File: config.mk
export PLATFORM = asap7
export DESIGN_NAME = bingo_ball_drawer
export DESIGN_NICKNAME = d
export VERILOG_FILES = /design/src/rtl/bingo_ball_drawer.sv
export SDC_FILE = /design/constraint.sdc
export NUM_CORES = 1
export LEC_CHECK = 0
export BUFFER_PORTS_ARGS = -buffer_cell BUFx2_ASAP7_75t_R
export CORE_MARGIN = 0.5
export CORE_UTILIZATION = 45
export CORNER = BC
export CTS_CLUSTER_SIZE = 30
export DETAILED_ROUTE_END_ITERATION = 16
export PLACE_DENSITY = 0.65
export SYNTH_ARGS = -nofsm -noshare
export SYNTH_HDL_FRONTEND = slang
export SYNTH_SLANG_ARGS = --single-unit
File: constraint.sdc
# times in ps, capacitances in fF
create_clock -name clk -period 743 [get_ports clk]
set_clock_uncertainty 5 [all_clocks]
set_input_delay 0 -clock clk [delete_from_list [all_inputs] [get_ports clk]]
set_output_delay 0 -clock clk [all_outputs]
set_load 0.5 [all_outputs]
File: src/rtl/bingo_ball_drawer.sv
// Draws bingo balls 1..MAX_BALL without repetition: folds the PRNG value into
// a candidate, linearly probes past balls already drawn, presents on valid/ready.
module bingo_ball_drawer #(
  parameter int DATA_WIDTH = 8,
  parameter int MAX_BALL   = 75,
  parameter int BALL_WIDTH = 7
) (
  input  logic                  clk,
  input  logic                  rst,
  input  logic                  new_game,
  input  logic                  draw_req,
  input  logic [DATA_WIDTH-1:0] prng_number,
  output logic                  prng_enable,
  output logic                  busy,
  output logic [BALL_WIDTH-1:0] ball,
  output logic                  ball_valid,
  input  logic                  ball_ready,
  output logic [BALL_WIDTH-1:0] drawn_count,
  output logic                  all_drawn
);

  localparam int NSLOT = 2**BALL_WIDTH;
  localparam logic [BALL_WIDTH-1:0] MAX_B = BALL_WIDTH'(MAX_BALL);

  typedef enum logic [1:0] {IDLE, SAMPLE, PROBE, PRESENT} state_t;

  state_t                  state_q, state_d;
  logic [NSLOT-1:0]        drawn_q, drawn_d;
  logic [BALL_WIDTH-1:0]   ptr_q, ptr_d;
  logic [BALL_WIDTH-1:0]   ball_q, ball_d;
  logic                    ball_valid_q, ball_valid_d;
  logic [BALL_WIDTH-1:0]   count_q, count_d;
  logic                    prng_en_q;
  logic [BALL_WIDTH-1:0]   raw, cand;
  logic                    prng_unused;

  // Only the low BALL_WIDTH bits feed the fold; the rest is intentionally dropped.
  assign prng_unused = ^prng_number;
  assign raw         = prng_number[BALL_WIDTH-1:0];

  always_comb begin
    cand = raw;
    if (raw == '0)        cand = BALL_WIDTH'(1);
    else if (raw > MAX_B) cand = raw - MAX_B;
  end

  always_ff @(posedge clk or posedge rst) begin
    if (rst) begin
      state_q      <= IDLE;
      drawn_q      <= '0;
      ptr_q        <= BALL_WIDTH'(1);
      ball_q       <= '0;
      ball_valid_q <= 1'b0;
      count_q      <= '0;
      prng_en_q    <= 1'b0;
    end else begin
      state_q      <= state_d;
      drawn_q      <= drawn_d;
      ptr_q        <= ptr_d;
      ball_q       <= ball_d;
      ball_valid_q <= ball_valid_d;
      count_q      <= count_d;
      prng_en_q    <= 1'b1;
    end
  end

  always_comb begin
    state_d = state_q;
    if (new_game) state_d = IDLE;
    else begin
      case (state_q)
        IDLE:    if (draw_req && !all_drawn) state_d = SAMPLE;
        SAMPLE:  state_d = PROBE;
        PROBE:   if (!drawn_q[ptr_q]) state_d = PRESENT;
        PRESENT: if (ball_ready) state_d = IDLE;
        default: state_d = IDLE;
      endcase
    end
  end

  // Probe walks 1..MAX_BALL cyclically, so a free slot is found within MAX_BALL cycles.
  always_comb begin
    drawn_d      = drawn_q;
    ptr_d        = ptr_q;
    ball_d       = ball_q;
    ball_valid_d = ball_valid_q;
    count_d      = count_q;
    if (new_game) begin
      drawn_d      = '0;
      count_d      = '0;
      ball_valid_d = 1'b0;
    end else begin
      case (state_q)
        SAMPLE: ptr_d = cand;
        PROBE: begin
          if (!drawn_q[ptr_q]) begin
            drawn_d[ptr_q] = 1'b1;
            ball_d         = ptr_q;
            ball_valid_d   = 1'b1;
            count_d        = count_q + BALL_WIDTH'(1);
          end else begin
            ptr_d = (ptr_q == MAX_B) ? BALL_WIDTH'(1) : ptr_q + BALL_WIDTH'(1);
          end
        end
        PRESENT: if (ball_ready) ball_valid_d = 1'b0;
        default: ;
      endcase
    end
  end

  always_comb begin
    busy        = (state_q != IDLE);
    prng_enable = prng_en_q;
    ball        = ball_q;
    ball_valid  = ball_valid_q;
    drawn_count = count_q;
    all_drawn   = (count_q == MAX_B);
  end

endmodule

==> metrics.cfg, run 1 <==
[critical_path]
path_cells = NOR2x1 -> AND2x2 -> AO222x2 -> AO222x2 -> OA21x2 -> OR4x1 -> NOR2x2 -> AND3x1 -> AO22x1
rr_worst_depth = 9
end_kind = register
rr_endpoint = drawn_q[4]
worstSetupPathType = register to register
cp_slowest_cell = NOR2x1
max_stage_delay_ps = 80
reg2reg_slack_ps = 229
cp_max_fo = 28
required_ps = 785
path_common_cell = AO222x2
r2r-start = ptr_q[4]
start_kind = register
critical_path_arrival_ps = 556

[clock_tree]
cts_root_buf = BUFx4
numCtsBuffers = 17
ctsHtreeMaxLevel = 4
postCtsSetupBuffers = 0
clk_pin_slew_worst_paths_ps = 15
cts-resized-gates = 0
clk_latency_ps = 63
cts.sinks = 153
cts_hold_buffers = 32
cts_tree = done
cts_buffer_depth = 2

[floorplanning]
initial_utilization = 0.461
die-area_um2 = 306
die_height_um = 17.5
die_width_um = 17.5
io_pins = 31
rows = 60
core_um2 = 266

[finish]
final_nets = 1016
drive_above_1_share = 0.241
stdcell_area_um2 = 137
antenna_cells = 0
area_growth_pct = 11.8
fin_util = 0.516
num-fill-cells = 1428

[yosys]
synth_top_area_frac = 0.473
synthTopCellsByCount = 159 x INVx1, 153 x DFFASRHQNx1, 57 x AO22x1
synth.distinct_cells = 42
synth-seq-area-share = 0.473
ys_ff_latch = 153
synth-main-ff-cell = DFFASRHQNx1
ys_warn_count = 1
synth_area_leaders = DFFASRHQNx1 47%, AO22x1 6.1%, INVx1 5.7%
syn_area_um2 = 123
synth.avg_cell_area_um2 = 0.147
synth_top_area_cell = DFFASRHQNx1
async_flop_share = 1.00
synthCells = 832
yosysMostFrequentCell = INVx1

[drt]
final_antenna_net_count = 0
drtPass1Iterations = 4
finalWirelength_mm = 2.68
wl_per_cell_um = 2.36
vias = 8907
drc_errors = 0
drtIter0Drc = 273
via_per_inst = 7.85

[global_route]
m3_usage = 0.219
grt_max_degree = 98
grt_first_pass_wirelength_mm = 4.12
grt-ovfl-total = 0
grt.m2_usage = 0.273
grt-busiest-layer = M2
grt.total_usage = 0.108
grt_pass1_vias = 7584
use_m4 = 0.0164

[power]
p_clk_frac = 0.319
p_int_uw = 543
vdd_drop_max_uv = 3640
pwr-share-comb = 0.430
p_per_area_nw_per_um2 = 6990
power.share.switching = 0.433
sequentialPowerShare = 0.251
p_leak_uw = 0.0608
power_switching_uw = 415

[place]
place_area_um2 = 129
place_congestion = 0.567
dp_hpwl_mm = 1.59
port_buffers = 29

[sta]
fin_crit_ps = 514
fin_setup_tns_ps = 0
tightest_slew_ps = 180
slew_headroom = 0.436
slew_viol_final = 0
fin_crit_sh = 0.692
clock.fmax_mhz = 1950
hold_viol = 0
setup_viol = 0
rsz0062_at_grt = no

[worst_hold_path]
hold_path_end = drawn_count[3]
hp-class = primary input to register
hold_path.startpoint = new_game
min_delay_path_depth = 6

[outcome]
status = finished clean

[flow_run]
drv_cap = 0

-- per-stage QoR --
step / power, µW / hold WS (ps) / std cells / worst slack, ps
finish: 958 / 4.42 / 1135 / 229
global route: 985 / 2.82 / 1135 / 223
CTS: 953 / 0.569 / 1131 / 241
detailed placement: 645 / 19.2 / 1068 / 244
global placement: 645 / 19.7 / 1068 / 244
floorplan: 619 / 5.78 / 985 / 341
-- cell usage in the layout, fill, tap and decap left out, types with 3 or more instances in the layout --
master	count
AO22x1	57
OA21x2	23
AND3x1	39
INVx1	157
TIEHIx1	154
DFFASRHQNx1	153
OR3x1	22
AO32x2	17
AO32x1	54
AND2x2	28
AOI21x1	7
OA211x2	15
OR2x2	3
NOR2x1	25
AO221x1	12
AND3x4	6
BUFx2	64
BUFx3	5
INVx3	4
AO21x1	37
BUFx12	4
INVx4	5
BUFx10	16
OAI21x1	5
AND4x1	6
OA33x2	3
AO31x2	9
NAND2x1	29
XNOR2x2	5
AO222x2	10
AO22x2	12
OR4x1	10
-- how the worst max path moves through the flow --
stage	start	to	slack, ps
4_1_cts	ptr_q[4]	drawn_q[124]	241
3_5_place_dp	ptr_q[4]	drawn_q[100]	244
6_report	ptr_q[4]	drawn_q[4]	229
3_3_place_gp	ptr_q[4]	drawn_q[100]	244
2_1_floorplan	rst	ptr_q[0]	341
5_1_grt	ptr_q[4]	drawn_q[44]	223
-- sequential cells by signal, indices dropped and copies added (netlist names) --
register,cells
ball,7
prng_enable,1
drawn_q,128
ball_valid,1
ptr_q,7
drawn_count,7
state_q,2
-- critical path: cells and delay by family, from the launching register on --
kind             cells  cell delay [ps]
flip-flops           1               77
AO/OA/AOI/OAI        4              105
AND/OR/NAND/NOR      5              289
-- logic make-up after synthesis --
| logic type | share of synthesized area |
|---|---|
| and+or+nand+nor | 0.137 |
| DFF | 0.473 |
| other | 0.000357 |
| buffers and inverters | 0.112 |
| AOI/OAI and AO/OA | 0.271 |
| xor gates and xnor gates | 0.00654 |
-- area by class of cell --
cell class                      count  area [µm²]  share of cell area
Sequential cell                   153        58.0               0.423
Multi-Input combinational cell    445        50.9               0.371
Inverter                          161        7.13              0.0520
Tie cell                          154        6.74              0.0491
Timing Repair Buffer               71        5.57              0.0406
Clock buffer                       23        4.65              0.0339
Tap cell                          120        3.50              0.0255
Clock inverter                      8       0.685             0.00500
-- power by group through the flow --
stage / Sequential [µW] / Combinational, µW / Clock, µW
finish: 241 / 412 / 305
global route: 242 / 428 / 316
floorplan: 225 / 394 / 0
CTS: 240 / 406 / 306
global placement: 245 / 400 / 0
detailed placement: 244 / 400 / 0
-- layer usage --
metal	wire [µm]	vias to the layer above
M1	-	3132
M2	1030	5127
M7	0	-
M4	250	54
M3	1360	594
M5	40	0
M6	0	0
(Power assumes the default switching activity.)
==> run 2: changes to the inputs <==
--- a/config.mk
+++ b/config.mk
@@ -11,7 +11,7 @@
 export CORNER = BC
 export CTS_CLUSTER_SIZE = 30
 export DETAILED_ROUTE_END_ITERATION = 16
-export PLACE_DENSITY = 0.65
+export PLACE_DENSITY = 0.67
 export SYNTH_ARGS = -nofsm -noshare
 export SYNTH_HDL_FRONTEND = slang
 export SYNTH_SLANG_ARGS = --single-unit
==> constraint.sdc (replaced) <==
# times in ps, capacitances in fF
create_clock -name clk -period 435 [get_ports clk]
set_clock_uncertainty 5 [all_clocks]
set_input_delay 0 -clock clk [delete_from_list [all_inputs] [get_ports clk]]
set_output_delay 0 -clock clk [all_outputs]
set_load 0.5 [all_outputs]
==> run 2 against run 1 <==
Combinational power up 85%. Clock power rose by 76%. Cell count increased by 2.5%. Worst hold slack better by 1.5 ps. Wire length about the same. Register-to-register slack lost 190 ps. Power increased by 77%. Non-clock buffer count rose by 27. Core utilization rose by 0.98 points. Via count up 0.13%. Sequential cell count stayed put. Highest routed layer unchanged.
==> metrics.cfg, run 2 (synthesis gave the netlist of run 1 again) <==
[power]
p_int_uw = 977
power.share.switching = 0.423
sequentialPowerShare = 0.234
p_leak_uw = 0.0627
pwr-share-comb = 0.450
p_clk_frac = 0.316
vdd_drop_max_uv = 6200
p_per_area_nw_per_um2 = 12100
p_total_uw = 1690
power_switching_uw = 717

[flow_run]
drv_cap = 0

[drt]
drtIter0Drc = 278
drc_errors = 0
final_antenna_net_count = 0
vias = 8919
finalWirelength_mm = 2.68
drtPass1Iterations = 4
wl_per_cell_um = 2.31
via_per_inst = 7.67

[critical_path]
worstSetupPathType = register to register
required_ps = 477
start_kind = register
cp_max_fo = 22
critical_path_arrival_ps = 442
end_kind = register

[finish]
largest_reg_flops = 128
final-seq-area_um2 = 58.0
num-fill-cells = 1389
final_common_cell = INVx1
area_growth_pct = 13.9
layout_common_cells = 157 x INVx1, 154 x TIEHIx1, 153 x DFFASRHQNx1
multiInputGateArea_um2 = 50.9
antenna_cells = 0
drive_above_1_share = 0.262
final_nets = 1043
regMostFlops = drawn_q

[floorplanning]
initial_utilization = 0.461
die_height_um = 17.5
rows = 60
die-area_um2 = 306
core_um2 = 266
io_pins = 31
die_width_um = 17.5

[sta]
fin_crit_sh = 0.920
setup_viol = 0
slew_viol_final = 0
hold_viol = 0
rsz0062_at_grt = no
fin_crit_ps = 400
fin_setup_tns_ps = 0
slew_headroom = 0.215
tightest_slew_ps = 251
clock.fmax_mhz = 2500

[clock_tree]
cts_root_buf = BUFx4
postCtsSetupBuffers = 0
numCtsBuffers = 17
cts-resized-gates = 0
cts_tree = done
cts.sinks = 153
clk_latency_ps = 63
ctsHtreeMaxLevel = 4
cts_buffer_depth = 2
clk_pin_slew_worst_paths_ps = 12

[worst_hold_path]
hp-class = primary input to register

[place]
place_congestion = 0.584
port_buffers = 29
dp_hpwl_mm = 1.67

[outcome]
status = finished clean

[global_route]
grt.total_usage = 0.108
grt_max_degree = 131
grt-ovfl-total = 0
grt_pass1_vias = 7847
grt_first_pass_wirelength_mm = 4.14

run 2: routing by layer:
layer  wire, µm  up-vias  track usage  share of wire
M2          962     5081        0.256           0.36
M6            0        0            0              0
M5           39        0       0.0225          0.015
M1            -     3187            -              -
M7            0        -            0              0
M3         1370      600        0.225           0.51
M4          306       51       0.0281           0.11
run 2: cell type report:
cell class                 count  area share
clock buffer                  26      0.0353
clock inverter                 6     0.00563
inverter                     161      0.0510
multi-input combinational    445       0.364
sequential                   153       0.415
tap                          120      0.0250
tie                          154      0.0482
timing repair buffer          98      0.0557
run 2: metrics by stage:
| stage | setup slack (ps) | instance area (µm²) | utilization | instances | hold slack [ps] |
|---|---|---|---|---|---|
| finish | 35.0 | 140 | 0.525 | 1163 | 5.89 |
| global placement | 46.2 | 131 | 0.493 | 1090 | 19.3 |
| detailed placement | 44.8 | 131 | 0.493 | 1090 | 18.5 |
| global route | 30.0 | 140 | 0.525 | 1163 | 3.96 |
| floorplan | 32.7 | 129 | - | 985 | 5.78 |
| CTS | 40.0 | 140 | 0.525 | 1163 | 2.16 |
run 2: worst paths after layout:
kind	startpoint	depth (start not counted)	to	slack (ps)
max in group asynchronous	rst	9	drawn_q[93]	322
max reg2reg	ptr_q[3]	10	drawn_q[108]	35
min in group asynchronous	rst	8	ptr_q[0]	7
min reg2reg	drawn_count[5]	1	drawn_count[5]	38
min	prng_number[6]	6	ptr_q[6]	6
max	ptr_q[3]	10	drawn_q[108]	35
run 2: what timing repair did:
action | 4_1_cts | 5_1_grt
hold buffers | 41 | 0
hold endpoints to repair | 73 | 0
setup endpoints to repair | 0 | 0
run 2: power groups by stage:
stage / combinational (µW) / clock, µW / sequential [µW]
6_report: 762 / 536 / 396
3_5_place_dp: 741 / 0 / 403
5_1_grt: 789 / 555 / 398
3_3_place_gp: 741 / 0 / 403
4_1_cts: 755 / 540 / 396
2_1_floorplan: 672 / 0 / 384
run 2: critical path, cell delays in order (launching register included):
cell and delay (ps):
DFFASRHQNx1 64, NOR2x1 33, BUFx3 35, AND4x1 21
AO221x1 24, AO22x1 20, OA211x2 22, OR4x1 47
NOR2x2 25, AND3x1 56, AO32x1 24
==> run 3: changes to the inputs <==
--- a/config.mk
+++ b/config.mk
@@ -5,7 +5,8 @@
 export SDC_FILE = /design/constraint.sdc
 export NUM_CORES = 1
 export LEC_CHECK = 0
-export BUFFER_PORTS_ARGS = -buffer_cell BUFx2_ASAP7_75t_R
+export BUFFER_PORTS_ARGS = -buffer_cell BUFx4_ASAP7_75t_R
+export CORE_ASPECT_RATIO = 1.1
 export CORE_MARGIN = 0.5
 export CORE_UTILIZATION = 45
 export CORNER = BC
==> run 3 against run 2 <==
Die area about the same. Sequential cell count did not move. Wire length rose by 0.11%. Worst setup slack worse by 21 ps. Final area down 0.17%. Worst hold slack got worse by 0.89 ps. First-iteration DRC count grew 27%. Critical endpoint is now ptr_q[6]. Sequential power decreased by 1%. Cell count did not move. Clock-buffer cell count fell by 6. Register-to-register slack lost 21 ps. Non-clock buffer count is 6 lower.
==> metrics.cfg, run 3 (synthesis gave the netlist of run 1 again) <==
[drt]
m4WireLength_um = 290
drtPass1Iterations = 4
vias = 8911
wl_per_cell_um = 2.31
finalWirelength_mm = 2.69
drtIter0Drc = 354
via_per_inst = 7.66
drc_errors = 0
wl_m2_um = 948
final_antenna_net_count = 0
route.m3.wl_mm = 1.39

[critical_path]
start_kind = register
worstSetupPathType = register to register
cp_max_fo = 21
critical_path_arrival_ps = 463
required_ps = 477
end_kind = register

[place]
port_buffers = 29
place_congestion = 0.570
dp_hpwl_mm = 1.68
post-place-ws_ps = 23.1

[flow_run]
drv_cap = 0

[clock_tree]
clk_latency_ps = 65
ctsHtreeMaxLevel = 4
postCtsSetupBuffers = 0
cts.sinks = 153
cts_buffer_depth = 2
numCtsBuffers = 17
cts_tree = done
clk_pin_slew_worst_paths_ps = 13
cts_root_buf = BUFx4

[finish]
area_growth_pct = 13.8
largest_reg_flops = 128
final-seq-area_um2 = 58.0
multiInputGateArea_um2 = 50.9
antenna_cells = 0
drive_above_1_share = 0.257
regMostFlops = drawn_q
num-fill-cells = 1383
layout_common_cells = 157 x INVx1, 154 x TIEHIx1, 153 x DFFASRHQNx1
final_nets = 1037
final_common_cell = INVx1

[sta]
tightest_slew_ps = 207
clock.fmax_mhz = 2380
rsz0062_at_grt = no
setup_viol = 0
fin_crit_sh = 0.967
slew_viol_final = 0
slew_headroom = 0.354
hold_viol = 0
fin_setup_tns_ps = 0
fin_crit_ps = 421
timing.final.ws_setup_ps = 14.2

[floorplanning]
die_width_um = 16.7
initial_utilization = 0.460
die-area_um2 = 307
io_pins = 31
die_height_um = 18.3
core_um2 = 266
rows = 63

[power]
p_leak_uw = 0.0628
vdd_drop_max_uv = 4000
p_per_area_nw_per_um2 = 11900

[global_route]
grt-ovfl-total = 0
grt_pass1_vias = 7765
grt.total_usage = 0.108
grt_max_degree = 99
grt_first_pass_wirelength_mm = 4.20

[worst_hold_path]
hp-class = primary input to register

[outcome]
status = finished clean

==> run 3: final timing paths <==
| path | startpoint | end | slack, ps | cells past startpoint |
|---|---|---|---|---|
| worst min register to register | drawn_q[75] | drawn_q[75] | 36 | 1 |
| max in group asynchronous | rst | drawn_q[41] | 311 | 9 |
| min in group asynchronous | rst | ptr_q[0] | 12 | 8 |
| worst min-delay path | draw_req | state_q[0] | 5 | 8 |
| worst max register to register | ptr_q[0] | ptr_q[6] | 14 | 11 |
| worst max-delay path | ptr_q[0] | ptr_q[6] | 14 | 11 |
==> run 3: through the flow <==
step	hold slack [ps]	cells	power (µW)	cell area, µm²	util
after floorplan	5.78	985	1060	129	-
after global placement	16.8	1093	1160	132	0.495
after detailed placement	16.8	1093	1160	132	0.495
after CTS	3.19	1163	1650	139	0.524
after global routing	3.20	1163	1700	139	0.524
final	5.00	1163	1650	139	0.524
==> run 3: layout make-up <==
cell class,count,area share
tap,126,0.0263
inverter,161,0.0511
timing repair buffer,92,0.0588
sequential,153,0.416
clock inverter,12,0.00784
tie,154,0.0483
multi-input combinational,445,0.365
clock buffer,20,0.0272
==> run 3: worst max-delay path, stage by stage, from the launching register on <==
cell,delay (ps)
DFFASRHQNx1,72
INVx1,35
BUFx6f,28
OA211x2,32
OR4x1,27
AO222x2,30
OA21x2,17
OR4x1,34
BUFx3,24
OR2x2,37
NAND2x1,32
AO221x1,25
==> run 3: timing repair <==
item	in CTS	in global routing
hold buffers	38	0
gates resized for setup	0	0
endpoints found under the setup margin	0	0
endpoints found under the hold margin	109	0
==> run 3: where the power goes <==
group	internal [µW]	switching (µW)	total [µW]	leakage, µW
registers	359	32.4	391	0.0155
clock network	258	224	482	0.00439
logic	309	471	780	0.0429
==> run 3: layer usage <==
metal / vias up / global-route usage / share of wire
M6: 0 / 0 / 0.00074
M1: 3176 / - / -
M3: 612 / 0.224 / 0.52
M2: 5052 / 0.259 / 0.35
M4: 66 / 0.0240 / 0.11
M5: 5 / 0.0250 / 0.020
M7: - / 0 / 0
